### config.mk
export PLATFORM = ihp-sg13g2
export DESIGN_NAME = issue_queue
export DESIGN_NICKNAME = d
export VERILOG_FILES = /design/src/rtl/issue_queue.sv
export SDC_FILE = /design/constraint.sdc
export NUM_CORES = 1
export LEC_CHECK = 0
export ABC_CLOCK_PERIOD_IN_PS = 2000
export BUFFER_PORTS_ARGS = -buffer_cell sg13g2_buf_1
export CORE_UTILIZATION = 35
export CTS_CLUSTER_DIAMETER = 200
export DETAILED_ROUTE_END_ITERATION = 6
export HOLD_SLACK_MARGIN = 0.1
export PLACE_DENSITY_LB_ADDON = 0.25
export RECOVER_POWER = 25
export SKIP_CTS_REPAIR_TIMING = 1
export SYNTH_ARGS = -nofsm -noshare
export SYNTH_HDL_FRONTEND = slang
export SYNTH_SLANG_ARGS = --single-unit
export TNS_END_PERCENT = 5
### constraint.sdc
create_clock -name clk_i -period 2 [get_ports clk_i]
set_clock_uncertainty 0.05 [all_clocks]
set_input_delay 0.1 -clock clk_i [delete_from_list [all_inputs] [get_ports clk_i]]
set_output_delay 0.1 -clock clk_i [all_outputs]
set_load 0.02 [all_outputs]
### src/rtl/issue_queue.sv
// -----------------------------------------------------------------------------
// issue_queue
//
// Collapsing, age-ordered issue queue that sits directly after rename. It
// accepts renamed instructions in program order and holds each one until all
// of its valid sources are ready. Sources are woken up by the physical-register
// broadcast. The oldest ready entry is offered to execute through a
// valid/ready handshake.
//
// Slots [0 .. count-1] hold live entries, with slot 0 the oldest. Every slot
// at or above count holds all zeros. Removing an entry compacts every younger
// entry down by one slot, so age order is never disturbed.
//
// Optional feature (compile-time macro):
//   IQ_FLUSH_EN : a mispredicted branch (br_result_i valid, hit clear) clears
//                 the whole queue in that cycle. When the macro is undefined,
//                 br_result_i is ignored and no flush logic exists.
//
// Packed port layouts (MSB first):
//   rinstr_t    [24:0] : {valid, rd, rs1, rs2}
//                        each operand [7:0] is {valid, idx[5:0], ready}
//   p_reg_t     [6:0]  : {valid, idx[5:0]}
//   br_result_t [1:0]  : {valid, hit}
//
// Ports:
//   clk_i          clock; all state updates on the rising edge
//   rst_ni         asynchronous active-low reset
//   rinstr_i       renamed instruction from rename
//   p_wb_i         wakeup broadcast
//   br_result_i    branch outcome (used only with IQ_FLUSH_EN)
//   issue_ready_i  execute stage can accept an instruction this cycle
//   issue_o        oldest ready instruction; all zeros when nothing issuable
//   iq_full_o      queue cannot accept rinstr_i this cycle
//   iq_count_o     number of occupied slots
// -----------------------------------------------------------------------------
module issue_queue #(
    parameter int DEPTH = 8,
    parameter int CNT_W = $clog2(DEPTH + 1)
) (
    input  logic             clk_i,
    input  logic             rst_ni,
    input  logic [24:0]      rinstr_i,
    input  logic [6:0]       p_wb_i,
    input  logic [1:0]       br_result_i,
    input  logic             issue_ready_i,
    output logic [24:0]      issue_o,
    output logic             iq_full_o,
    output logic [CNT_W-1:0] iq_count_o
);

    typedef struct packed {
        logic       valid;
        logic [5:0] idx;
        logic       ready;
    } src_t;

    typedef struct packed {
        logic valid;
        src_t rd;
        src_t rs1;
        src_t rs2;
    } rinstr_t;

    // -------------------------------------------------------------------------
    // Helpers
    // -------------------------------------------------------------------------
    function automatic src_t wake_src(src_t s, logic wb_valid, logic [5:0] wb_idx);
        src_t r;
        r = s;
        if (wb_valid && s.valid && (s.idx == wb_idx)) begin
            r.ready = 1'b1;
        end
        return r;
    endfunction

    // Destination fields are never touched by a wakeup.
    function automatic rinstr_t wake_entry(rinstr_t e, logic wb_valid, logic [5:0] wb_idx);
        rinstr_t r;
        r     = e;
        r.rs1 = wake_src(e.rs1, wb_valid, wb_idx);
        r.rs2 = wake_src(e.rs2, wb_valid, wb_idx);
        return r;
    endfunction

    function automatic logic entry_ready(rinstr_t e);
        return (!e.rs1.valid || e.rs1.ready) && (!e.rs2.valid || e.rs2.ready);
    endfunction

    // -------------------------------------------------------------------------
    // State
    // -------------------------------------------------------------------------
    rinstr_t          slots_q [DEPTH];
    rinstr_t          slots_d [DEPTH];
    logic [CNT_W-1:0] count_q;
    logic [CNT_W-1:0] count_d;

    // -------------------------------------------------------------------------
    // Input decode
    // -------------------------------------------------------------------------
    rinstr_t    enq_entry;
    logic       wb_valid;
    logic [5:0] wb_idx;
    logic       flush;

    assign enq_entry = rinstr_i;
    assign wb_valid  = p_wb_i[6];
    assign wb_idx    = p_wb_i[5:0];

`ifdef IQ_FLUSH_EN
    assign flush = br_result_i[1] && !br_result_i[0];
`else
    logic unused_br_result;
    assign unused_br_result = ^br_result_i;
    assign flush            = 1'b0;
`endif

    // -------------------------------------------------------------------------
    // Select: lowest-index ready slot among the occupied ones
    // -------------------------------------------------------------------------
    logic             sel_found;
    logic [CNT_W-1:0] sel_idx;
    rinstr_t          sel_entry;

    always_comb begin
        sel_found = 1'b0;
        sel_idx   = '0;
        sel_entry = '0;
        for (int unsigned i = 0; i < DEPTH; i++) begin
            if (!sel_found && (CNT_W'(i) < count_q) && entry_ready(slots_q[i])) begin
                sel_found = 1'b1;
                sel_idx   = CNT_W'(i);
                sel_entry = slots_q[i];
            end
        end
    end

    rinstr_t issue_entry;
    logic    do_issue;
    logic    do_enq;

    // A flush cycle suppresses the offer so no handshake can complete.
    assign issue_entry = (sel_found && !flush) ? sel_entry : '0;
    assign issue_o     = issue_entry;
    assign do_issue    = issue_entry.valid && issue_ready_i;

    // Full depends only on registered count; a same-cycle issue gives no credit.
    assign iq_full_o   = (count_q == CNT_W'(DEPTH));
    assign iq_count_o  = count_q;
    assign do_enq      = enq_entry.valid && !iq_full_o;

    // -------------------------------------------------------------------------
    // Next state: compact past the issued slot, wake up, then append
    // -------------------------------------------------------------------------
    // ext carries one extra all-zero slot so the top slot shifts in zeros
    // without an out-of-range read.
    rinstr_t          ext [DEPTH+1];
    logic [CNT_W-1:0] cnt_mid;

    always_comb begin
        for (int unsigned i = 0; i < DEPTH; i++) begin
            ext[i] = slots_q[i];
        end
        ext[DEPTH] = '0;

        cnt_mid = count_q - CNT_W'(do_issue);

        for (int unsigned i = 0; i < DEPTH; i++) begin
            if (do_issue && (CNT_W'(i) >= sel_idx)) begin
                slots_d[i] = ext[i+1];
            end else begin
                slots_d[i] = ext[i];
            end
            slots_d[i] = wake_entry(slots_d[i], wb_valid, wb_idx);

            // The incoming entry lands just behind the surviving entries and
            // sees the same-cycle wakeup.
            if (do_enq && (CNT_W'(i) == cnt_mid)) begin
                slots_d[i] = wake_entry(enq_entry, wb_valid, wb_idx);
            end
        end

        count_d = cnt_mid + CNT_W'(do_enq);

        if (flush) begin
            for (int unsigned i = 0; i < DEPTH; i++) begin
                slots_d[i] = '0;
            end
            count_d = '0;
        end
    end

    always_ff @(posedge clk_i or negedge rst_ni) begin
        if (!rst_ni) begin
            for (int unsigned i = 0; i < DEPTH; i++) begin
                slots_q[i] <= '0;
            end
            count_q <= '0;
        end else begin
            for (int unsigned i = 0; i < DEPTH; i++) begin
                slots_q[i] <= slots_d[i];
            end
            count_q <= count_d;
        end
    end

endmodule

==> metrics.txt, run 1 <==
setup violators final=between 200 and 250; Worst Path Buf+Inv=7; CTS max path bufs=3; DR WL Metal3=between 30000 and 40000 um; CP endpoint kind=flop; placed insts=1849; synth top area cells=dfrbpq_1 (36%), mux2_1 (23%), buf_8 (3.9%), nand2_1 (3.3%), buf_1 (3.2%); failing checks=negative setup slack; PwrDens=853.5 nW/um2; Seq/Total Area, Yosys=0.3629; initial DRC count=870; relative slew slack=0.8656; peak supply drop=11040 uV; Post-Syn Nets=1642; Final ANT Viol Nets=0; Hold Crit Class=input port to flop; status=finished, violations left; number of global-route vias before repair=between 10000 and 15000; clock-pin slew on the worst setup and hold paths=0.03 ns; Synth Warn #=1; io pins=67; unique cell type count in the Yosys netlist=38; area leader, netlist=dfrbpq_1; minimum clock period=2.176 ns; final net count=between 1500 and 2000; Die X=315.5 um; largest net degree at the start of global routing=9; gp weighted congestion=0.4972; Yosys top cell area share=0.3629; mux share of post-synthesis cell area=0.2267; H-tree depth=2; setup TNS=-21.96 ns; Starting Density=0.3566; # clock sinks=204; Die Y=315.5 um; DR pass1 iterations=4; Hold Fails Final Rpt=0; count of final max-slew check failures=0; Worst EP arrival=2.27 ns; number of max-cap violations=0; drt drc=0; final worst-path cycle share=1.088; worst-margin pin slew=approximately 0.34 ns; Core ar.=77220 um2; RSZ-0062 raised after global routing=yes; max-fanout violation count=0; worst-path fanout max=7; # fillers=4756; xor and xnor fraction of the mapped netlist area=0.03163; Routed WL per cell=39.22 um; via density per instance=6.927; post-synthesis compound-gate area fraction=0.09368; Vias=roughly 13000; first-pass GRT wire length=108800 um; Peak Freq=roughly 0.46 GHz; Antenna Diode Count=0; Clock Latency Late Sink=0.26 ns; simple-gate share of the synthesized area=0.1705; post-synthesis cell area=27540 um2; TAP cells=0; total grt overflow=0; initial antenna violation count=0; TritonCTS buffer count=31; hpwl dp=59690 um; Leak=~3000 nW; FF+latch count, synth=204; most frequent cell on the critical path=buf_1; CTS tree=done; Critical Path RT=between 2 and 2.5 ns; Slowest cell on crit path=dfrbpq_2; Area Overhead vs Synth=13.73%; final WL=74990 um; gr usage total=0.09717; CP Class=flop to flop; Worst Setup Start Kind=flop; largest family of logic cells by synthesized area=multiplexers; Final Non-Filler Cells=around 1900; Metal4 routed WL=3211 um; most common cell after layout, fill and taps aside=mux2_1; commonest non-fill, non-tap cells in the layout=mux2_1 (344), buf_1 (322), dfrbpq_1 (199); die area=99540 um2; fin worst setup slack=-0.1759 ns; Cells after Synth=1605; clock root buffer=buf_16; Setup WS pre-CTS=-0.1273 ns; Crit path max-delay family=buffers and inverters; Metal2 wire length=36790 um; IO Port Bufs=64; Cell Chain, Critical Path=buf_2 > buf_1 > nand3_1 > nand3b_1 > buf_1 > nand2_2 > a221oi_1 > buf_4 > buf_2 > nand2b_1 > buf_8 > buf_1 > mux2_1 > mux2_1 > a21o_1; syn_area_per_cell=~17 um2; Crit path largest cell delay=0.23 ns; share of layout cells above drive strength 1=0.1318; Core Rows=73
==> path summary, 6_finish.rpt <==
path / from / end / slack (ns) / depth (start not counted)
min in group asynchronous: rst_ni / ext[40]$_DFF_PN0_ / 0.22 / 1
worst min register to register: ext[49]$_DFFE_PN0P_ / ext[49]$_DFFE_PN0P_ / 0.28 / 2
max in group asynchronous: rst_ni / ext[175]$_DFFE_PN0P_ / 0.84 / 4
worst min-delay path: rinstr_i[22] / ext[72]$_DFFE_PN0P_ / 0.10 / 2
worst max-delay path: iq_count_o[0]$_DFF_PN0_ / ext[83]$_DFFE_PN0P_ / -0.18 / 15
worst max register to register: iq_count_o[0]$_DFF_PN0_ / ext[83]$_DFFE_PN0P_ / -0.18 / 15
==> synth_stat cells <==
| cell | instances |
|---|---|
| mux2_1 | 344 |
| dfrbpq_1 | 204 |
| nand2_1 | 125 |
| buf_1 | 122 |
| nand3_1 | 65 |
| o21ai_1 | 63 |
| a22oi_1 | 62 |
| nor2_1 | 47 |
| buf_8 | 46 |
| a221oi_1 | 40 |
| nand3b_1 | 38 |
| and2_1 | 35 |
| inv_1 | 33 |
| nand2b_1 | 33 |
| nor2b_1 | 33 |
| xor2_1 | 33 |
| a21o_1 | 32 |
| a21oi_1 | 32 |
| buf_2 | 29 |
| nand4_1 | 28 |
| xnor2_1 | 27 |
| buf_4 | 26 |
| or2_1 | 14 |
| and3_1 | 13 |
| nor4_1 | 13 |
| nor3_1 | 12 |
| or3_1 | 11 |
| or4_1 | 10 |
| and4_1 | 8 |
| buf_16 | 8 |
| a21oi_2 | 4 |
| nand2b_2 | 4 |
| nor2b_2 | 3 |
| nor3_2 | 3 |
| nor2_2 | 2 |
| nand2_2 | 1 |
| nor4_2 | 1 |
| or2_2 | 1 |
==> metal layers <==
| metal | GRT usage | vias to the layer above | part of all wire |
|---|---|---|---|
| Metal1 | - | 6424 | - |
| Metal3 | 0.1634 | 382 | 0.47 |
| Metal4 | 0.002738 | 8 | 0.043 |
| Metal2 | 0.2281 | 6430 | 0.49 |
| Metal5 | 0 | - | 0.0011 |
==> through the flow <==
| stage | hold slack (ns) | utilization | instance area, um2 | total power, W |
|---|---|---|---|---|
| final | 0.1000 | 0.4056 | 31320 | 0.02673 |
| after global routing | 0.06703 | 0.4056 | 31320 | 0.02802 |
| after CTS | 0.07318 | 0.3973 | 30680 | 0.02606 |
| after detailed placement | 0.2805 | 0.3778 | 29170 | 0.02230 |
| after global placement | 0.2713 | 0.3778 | 29170 | 0.02215 |
| after floorplan | 0.1470 | - | 27540 | 0.01903 |
==> registers in the layout (all words and copies together) (netlist names) <==
register and flops:
ext 200, iq_count_o 4
==> power by group <==
part           switching, W  internal, W
registers           0.00115      0.00816
logic               0.00624      0.00745
clock network       0.00133      0.00240
total               0.00872       0.0180
==> final cells by class <==
class	instances	area, um2	share of cell area
multi-input combinational	1137	14460	0.4616
clock buffer	33	1497	0.04780
clock inverter	1	10.89	0.0003476
inverter	33	179.6	0.005735
sequential	204	10000	0.3194
timing repair buffer	504	5171	0.1651
==> logic make-up after synthesis <==
group	after synthesis
xor+xnor	60
compound gates	233
mux	344
simple gates	500
buf+inv	264
flops	204
No activity file was read; power rests on OpenSTA's default activity.
==> run 2: changes to the inputs <==
--- a/config.mk
+++ b/config.mk
@@ -5,6 +5,7 @@
 export SDC_FILE = /design/constraint.sdc
 export NUM_CORES = 1
 export LEC_CHECK = 0
+export ABC_AREA = 1
 export ABC_CLOCK_PERIOD_IN_PS = 2000
 export BUFFER_PORTS_ARGS = -buffer_cell sg13g2_buf_1
 export CORE_UTILIZATION = 35
==> constraint.sdc (replaced) <==
create_clock -name clk_i -period 2 [get_ports clk_i]
set_clock_uncertainty 0.05 [all_clocks]
set_input_delay 0 -clock clk_i [delete_from_list [all_inputs] [get_ports clk_i]]
set_output_delay 0 -clock clk_i [all_outputs]
set_load 0.02 [all_outputs]
==> metrics.txt, run 2 <==
clock-pin slew on the worst setup and hold paths=0.03 ns (about the same); largest net degree at the start of global routing=9 (unchanged); Worst Setup Start Kind=flop (unchanged); final WL=70500 um (was 74990 um); Die X=296.8 um (was 315.5 um); top-count cell post-synth=nand2_1 (was mux2_1); first-pass GRT wire length=103100 um (was 108800 um); drt drc=0 (unchanged); Clock Latency Late Sink=0.32 ns (was 0.26 ns); Synth Warn #=1 (unchanged); DR pass1 iterations=5 (was 4); clock root buffer=buf_8 (was buf_16); final worst-path cycle share=1.264 (was 1.088); minimum clock period=2.527 ns (was 2.176 ns); count of final max-slew check failures=0 (unchanged); CTS max path bufs=3 (unchanged); Core ar.=67120 um2 (was 77220 um2); number of global-route vias before repair=14070 (was 13400); Cell Chain, Critical Path=nor2_2 > nand2_2 > nand2_2 > nand3_1 > buf_4 > nor3_2 > buf_1 > nand4_1 > nand3_1 > nand4_1 > buf_4 > nor3_2 > buf_8 > buf_16 > buf_8 > o21ai_1 > buf_1 > nand2_1 > nand2_2 > nor2_2 > nand2_2 > nor2_2 > nor2b_1 > nor2_1 (was buf_2 > buf_1 > nand3_1 > nand3b_1 > buf_1 > nand2_2 > a221oi_1 > buf_4 > buf_2 > nand2b_1 > buf_8 > buf_1 > mux2_1 > mux2_1 > a21o_1); DR WL Metal3=30030 um (was 34910 um); Setup WS pre-CTS=-0.7208 ns (was -0.1273 ns); Metal4 routed WL=3049 um (was 3211 um); CP endpoint kind=flop (unchanged); number of max-cap violations=0 (unchanged); Cells after Synth=1862 (was 1605); Worst Hold End=ext[150]$_DFFE_PN0P_ (was ext[72]$_DFFE_PN0P_); setup violators final=217 (was 209); Leak=2419 nW (was 3075 nW); io pins=67 (unchanged); # fillers=4223 (was 4756); Antenna Diode Count=0 (unchanged); TritonCTS buffer count=31 (unchanged); FF+latch count, synth=204 (unchanged); Vias=14690 (was 13240); Worst Path Buf+Inv=7 (unchanged); initial antenna violation count=0 (unchanged); CTS tree=done (unchanged); Worst EP arrival=2.66 ns (was 2.27 ns); placed insts=2318 (was 1849); peak supply drop=61340 uV (was 11040 uV); hpwl dp=57850 um (was 59690 um); PwrDens=820.4 nW/um2 (was 853.5 nW/um2); final net count=2436 (was 1948); gp weighted congestion=0.5137 (was 0.4972); initial DRC count=898 (was 870); Starting Density=0.3574 (was 0.3566); Post-Syn Nets=1899 (was 1642); Core Rows=68 (was 73); IO Port Bufs=64 (unchanged); post-synthesis cell area=23990 um2 (was 27540 um2); fin worst setup slack=-0.5272 ns (was -0.1759 ns); RSZ-0062 raised after global routing=yes (unchanged); failing checks=negative setup slack (unchanged); Yosys top cell area share=0.4167 (was 0.3629); status=finished, violations left (unchanged); Seq/Total Area, Yosys=0.4167 (was 0.3629); max-fanout violation count=0 (unchanged); worst hold path depth=5 (was 2); most frequent cell on the critical path=nand2_2 (was buf_1); most common cell after layout, fill and taps aside=buf_1 (was mux2_1); Peak Freq=0.3957 GHz (was 0.4596 GHz); Largest register FFs=200 (unchanged); CP Class=flop to flop (unchanged); total power=0.02547 W (was 0.02673 W); relative slew slack=0.7789 (was 0.8656); Crit path max-delay family=simple AND/OR/NAND/NOR gates (was buffers and inverters); Crit path largest cell delay=0.19 ns (was 0.23 ns); worst r2r path cells=24 (was 15); TAP cells=0 (unchanged); Hold Crit Class=input port to flop (unchanged); via density per instance=6.120 (was 6.927); Final Non-Filler Cells=2400 (was 1912); Final ANT Viol Nets=0 (unchanged); Die Y=296.8 um (was 315.5 um); hold_sp=rinstr_i[0] (was rinstr_i[22]); unique cell type count in the Yosys netlist=32 (was 38); commonest non-fill, non-tap cells in the layout=buf_1 (443), nand2_1 (314), o21ai_1 (232) (was mux2_1 (344), buf_1 (322), dfrbpq_1 (199)); total grt overflow=0 (unchanged); worst-margin pin slew=0.5544 ns (was 0.3371 ns); reg-to-reg endpoint=ext[175]$_DFFE_PN0P_ (was ext[83]$_DFFE_PN0P_); Slowest cell on crit path=dfrbpq_2 (unchanged); area leader, netlist=dfrbpq_1 (unchanged); syn_area_per_cell=12.88 um2 (was 17.16 um2); Routed WL per cell=29.37 um (was 39.22 um); Post-synth top cells=nand2_1 (349), o21ai_1 (232), inv_1 (212) (was mux2_1 (344), dfrbpq_1 (204), nand2_1 (125)); worst-path fanout max=8 (was 7); # clock sinks=204 (unchanged); Metal2 wire length=37370 um (was 36790 um); Area Overhead vs Synth=29.43% (was 13.73%); share of layout cells above drive strength 1=0.1483 (was 0.1318); FF-to-FF Start=iq_count_o[2]$_DFF_PN0_ (was iq_count_o[0]$_DFF_PN0_); gr usage total=0.1017 (was 0.09717); Critical Path RT=2.14 ns (was 2.09 ns); Hold Fails Final Rpt=0 (unchanged); synth top area cells=dfrbpq_1 (42%), nand2_1 (11%), o21ai_1 (8.8%), nor2_1 (6.2%), a21oi_1 (5.6%) (was dfrbpq_1 (36%), mux2_1 (23%), buf_8 (3.9%), nand2_1 (3.3%), buf_1 (3.2%)); Post-synth top flop=dfrbpq_1 (unchanged); Worst R2R Setup Slack=-0.53 ns (was -0.18 ns); H-tree depth=2 (unchanged); die area=88080 um2 (was 99540 um2)
## run 2: cell count changes after synthesis, sizes merged, moves of 29 or more
cell	delta
nand3b	-36
a21oi	+113
nor3	+68
inv	+186
xor2	-32
nand2	+231
buf	-96
and2	-31
a21o	-29
mux2	-341
o21ai	+169
nor2	+169
## run 2: worst max path at each step
stage,start,to,slack (ns),cells past startpoint
after floorplan,iq_count_o[2]$_DFF_PN0_,ext[183]$_DFFE_PN0P_,-0.44,23
after global placement,iq_count_o[2]$_DFF_PN0_,ext[208]$_DFFE_PN0P_,-0.62,24
after detailed placement,iq_count_o[1]$_DFF_PN0_,ext[75]$_DFFE_PN0P_,-0.72,27
after CTS,iq_count_o[1]$_DFF_PN0_,ext[75]$_DFFE_PN0P_,-0.74,27
after global routing,iq_count_o[2]$_DFF_PN0_,ext[175]$_DFFE_PN0P_,-0.72,25
final,iq_count_o[2]$_DFF_PN0_,ext[175]$_DFFE_PN0P_,-0.53,24
## run 2: metal layers
| metal | part of all wire | vias to the layer above | global-route usage |
|---|---|---|---|
| Metal5 | 0.00071 | - | 0 |
| Metal4 | 0.043 | 8 | 0.0008227 |
| Metal3 | 0.43 | 486 | 0.1568 |
| Metal1 | - | 7364 | - |
| Metal2 | 0.53 | 6830 | 0.2596 |
## run 2: tightest hold or removal path: stages
cell and delay [ns]:
buf_1 0.09, nor2_1 0.09, inv_1 0.14, nor2_1 0.09, nor2_1 0.04
## run 2: final cells by class
cell class | instances | area, um2 | share of cell area
clock buffer | 33 | 1388 | 0.04471
inverter | 219 | 1245 | 0.04009
sequential | 204 | 10000 | 0.3221
timing repair buffer | 639 | 6465 | 0.2082
multi-input combinational | 1304 | 11940 | 0.3845
clock inverter | 1 | 10.89 | 0.0003507
## run 2: cell families (layout without fill, tap and decap cells)
family	Yosys count	in the layout	synth area share
simple gates	801	801	0.2661
compound gates	454	454	0.1806
buf+inv	354	892	0.1065
flops	204	204	0.4167
xor+xnor	46	46	0.02784
mux	3	3	0.002269
## run 2: metrics by stage
stage	util	hold WS [ns]	setup TNS [ns]	instance area, um2
after floorplan	-	0.04701	-74.67	24150
after global placement	0.4190	0.1759	-85.08	28120
after detailed placement	0.4192	0.1927	-98.63	28140
after CTS	0.4401	-0.1500	-109.11	29540
after global routing	0.4626	0.1075	-110.48	31050
final	0.4626	0.1168	-68.63	31050
## run 2: power by group
part / internal (W) / switching (W)
Clock: 0.00221 / 0.00130
Sequential: 0.00813 / 0.000648
Combinational: 0.00563 / 0.00755
==> run 3: changes to the inputs <==
--- a/config.mk
+++ b/config.mk
@@ -6,13 +6,13 @@
 export NUM_CORES = 1
 export LEC_CHECK = 0
 export ABC_AREA = 1
-export ABC_CLOCK_PERIOD_IN_PS = 2000
+export ABC_CLOCK_PERIOD_IN_PS = 2600
 export BUFFER_PORTS_ARGS = -buffer_cell sg13g2_buf_1
 export CORE_UTILIZATION = 35
 export CTS_CLUSTER_DIAMETER = 200
 export DETAILED_ROUTE_END_ITERATION = 6
 export HOLD_SLACK_MARGIN = 0.1
-export PLACE_DENSITY_LB_ADDON = 0.25
+export PLACE_DENSITY = 0.63
 export RECOVER_POWER = 25
 export SKIP_CTS_REPAIR_TIMING = 1
 export SYNTH_ARGS = -nofsm -noshare
==> constraint.sdc (replaced) <==
create_clock -name clk_i -period 2.6 [get_ports clk_i]
set_clock_uncertainty 0.05 [all_clocks]
set_input_delay 0 -clock clk_i [delete_from_list [all_inputs] [get_ports clk_i]]
set_output_delay 0 -clock clk_i [all_outputs]
set_load 0.02 [all_outputs]
==> metrics.txt, run 3 (synthesis gave the netlist of run 2 again) <==
Worst Path Buf+Inv=6 (was 7); Area Overhead vs Synth=23.90% (was 29.43%); TAP cells=0 (unchanged); Post-Layout Inst Area=29720 um2 (was 31050 um2); Critical Path RT=2.73 ns (was 2.14 ns); # clock sinks=204 (unchanged); Cell Chain, Critical Path=buf_1 > nand2_2 > nand2_2 > nand2_2 > nand3_1 > nor2b_2 > buf_1 > nand3_1 > nand2_2 > nor2_2 > nand3_1 > buf_2 > nand2_2 > buf_1 > nor2_1 > buf_8 > buf_2 > nand2_1 > o21ai_1 > xnor2_1 > nor4_2 > nand2_1 > a22oi_1 (was nor2_2 > nand2_2 > nand2_2 > nand3_1 > buf_4 > nor3_2 > buf_1 > nand4_1 > nand3_1 > nand4_1 > buf_4 > nor3_2 > buf_8 > buf_16 > buf_8 > o21ai_1 > buf_1 > nand2_1 > nand2_2 > nor2_2 > nand2_2 > nor2_2 > nor2b_1 > nor2_1); Die Y=296.8 um (unchanged); Clock Latency Late Sink=0.32 ns (about the same); share of layout cells above drive strength 1=0.1003 (was 0.1483); Antenna Diode Count=0 (unchanged); DR pass1 iterations=5 (unchanged); CP Class=flop to flop (unchanged); most frequent cell on the critical path=nand2_2 (unchanged); minimum clock period=2.600 ns (was 2.527 ns); worst hold path depth=5 (unchanged); Routed WL per cell=29.87 um (was 29.37 um); Core ar.=67120 um2 (unchanged); Largest register FFs=200 (unchanged); PwrDens=634.1 nW/um2 (was 820.4 nW/um2); clock root buffer=buf_8 (unchanged); Worst Hold End=ext[133]$_DFFE_PN0P_ (was ext[150]$_DFFE_PN0P_); total power=0.01884 W (was 0.02547 W); Starting Density=0.3574 (unchanged); number of max-cap violations=0 (unchanged); Worst Setup Start Kind=flop (unchanged); most common cell after layout, fill and taps aside=buf_1 (unchanged); die area=88080 um2 (unchanged); number of global-route vias before repair=14000 (was 14070); hpwl dp=54960 um (was 57850 um); Peak Freq=0.3846 GHz (was 0.3957 GHz); gr usage total=0.09910 (was 0.1017); relative slew slack=0.8577 (was 0.7789); H-tree depth=2 (unchanged); initial antenna violation count=0 (unchanged); reg-to-reg endpoint=ext[50]$_DFFE_PN0P_ (was ext[175]$_DFFE_PN0P_); io pins=67 (unchanged); hold slack=0.08348 ns (was 0.1168 ns); status=finished, final reports clean (was finished, violations left); clock-pin slew on the worst setup and hold paths=0.03 ns (about the same); TritonCTS buffer count=31 (unchanged); setup violators final=0 (was 217); Crit path max-delay family=simple AND/OR/NAND/NOR gates (unchanged); Slowest cell on crit path=dfrbpq_2 (unchanged); post-layout util=0.4428 (was 0.4626); Hold Fails Final Rpt=0 (unchanged); Worst R2R Setup Slack=0.0001 ns (was -0.53 ns); Die X=296.8 um (unchanged); initial DRC count=1122 (was 898); Final ANT Viol Nets=0 (unchanged); CP endpoint kind=flop (unchanged); Core Rows=68 (unchanged); hold_sp=p_wb_i[6] (was rinstr_i[0]); first-pass GRT wire length=101300 um (was 103100 um); Crit path largest cell delay=0.20 ns (was 0.19 ns); largest net degree at the start of global routing=9 (unchanged); worst-margin pin slew=0.3569 ns (was 0.5544 ns); Worst EP arrival=2.73 ns (was 2.66 ns); FF-to-FF Start=iq_count_o[1]$_DFF_PN0_ (was iq_count_o[2]$_DFF_PN0_); gp weighted congestion=0.5164 (was 0.5137); Vias=14670 (was 14690); max-fanout violation count=0 (unchanged); final WL=68780 um (was 70500 um); RSZ-0062 raised after global routing=yes (unchanged); count of final max-slew check failures=0 (unchanged); Leak=2503 nW (was 2419 nW); final worst-path cycle share=1.000 (was 1.264); CTS tree=done (unchanged); placed cell areas=27180 um2 (was 28140 um2); total grt overflow=0 (unchanged); via density per instance=6.372 (was 6.120); Hold Crit Class=input port to flop (unchanged); # fillers=4176 (was 4223); drt drc=0 (unchanged); worst r2r path cells=23 (was 24); commonest non-fill, non-tap cells in the layout=buf_1 (407), nand2_1 (337), o21ai_1 (232) (was buf_1 (443), nand2_1 (314), o21ai_1 (232)); worst-path fanout max=8 (unchanged); CTS max path bufs=3 (unchanged); peak supply drop=11610 uV (was 61340 uV); IO Port Bufs=64 (unchanged); final net count=2339 (was 2436)
==> run 3: layer usage <==
metal   GRT usage  vias up  wire, um
Metal1          -     7151         -
Metal5          0        -       135
Metal2     0.2466     6875     34370
Metal3     0.1567      635     29780
Metal4   0.002178       13      4495
==> run 3: cell type report <==
| cell class | instances | area, um2 | area share |
|---|---|---|---|
| repair buffers | 542 | 5414 | 0.1822 |
| multi-input cells | 1304 | 11680 | 0.3929 |
| inverters | 219 | 1230 | 0.04139 |
| clock buffers | 33 | 1388 | 0.04671 |
| flip-flops and latches | 204 | 9999 | 0.3365 |
| clock inverters | 1 | 10.89 | 0.0003663 |
==> run 3: worst reg2reg max path, stage delays in order (launching register included) <==
cell and delay, ns:
dfrbpq_2 0.20, buf_1 0.10, nand2_2 0.06, nand2_2 0.06, nand2_2 0.04, nand3_1 0.17
nor2b_2 0.11, buf_1 0.09, nand3_1 0.09, nand2_2 0.05, nor2_2 0.03, nand3_1 0.06
buf_2 0.10, nand2_2 0.11, buf_1 0.11, nor2_1 0.12, buf_8 0.13, buf_2 0.13
nand2_1 0.07, o21ai_1 0.07, xnor2_1 0.11, nor4_2 0.17, nand2_1 0.16, a22oi_1 0.09
==> run 3: how the worst max path moves through the flow <==
stage | endpoint | slack [ns] | cells after the start | from
finish | ext[50]$_DFFE_PN0P_ | 0.0001 | 23 | iq_count_o[1]$_DFF_PN0_
global route | ext[50]$_DFFE_PN0P_ | -0.22 | 23 | iq_count_o[2]$_DFF_PN0_
CTS | ext[33]$_DFFE_PN0P_ | -0.09 | 20 | iq_count_o[3]$_DFF_PN0_
detailed placement | ext[97]$_DFFE_PN0P_ | -0.07 | 25 | iq_count_o[3]$_DFF_PN0_
global placement | ext[90]$_DFF_PN0_ | -0.02 | 25 | iq_count_o[2]$_DFF_PN0_
floorplan | ext[183]$_DFFE_PN0P_ | 0.13 | 23 | iq_count_o[3]$_DFF_PN0_
==> run 3: report_power, final <==
part           total [W]  switching (W)  internal [W]
combinational    0.00937        0.00562       0.00376
clock            0.00268       0.000982       0.00170
sequential       0.00679       0.000535       0.00625
total             0.0188        0.00713        0.0117
==> run 3: stage by stage <==
step / setup TNS [ns] / setup WS, ns / cells
2_1_floorplan: 0 / 0.1322 / 1862
3_3_place_gp: -0.06328 / -0.02238 / 2214
3_5_place_dp: -1.091 / -0.06596 / 2214
4_1_cts: -2.503 / -0.09304 / 2248
5_1_grt: -27.61 / -0.2227 / 2303
6_report: 0 / 0.0001010 / 2303
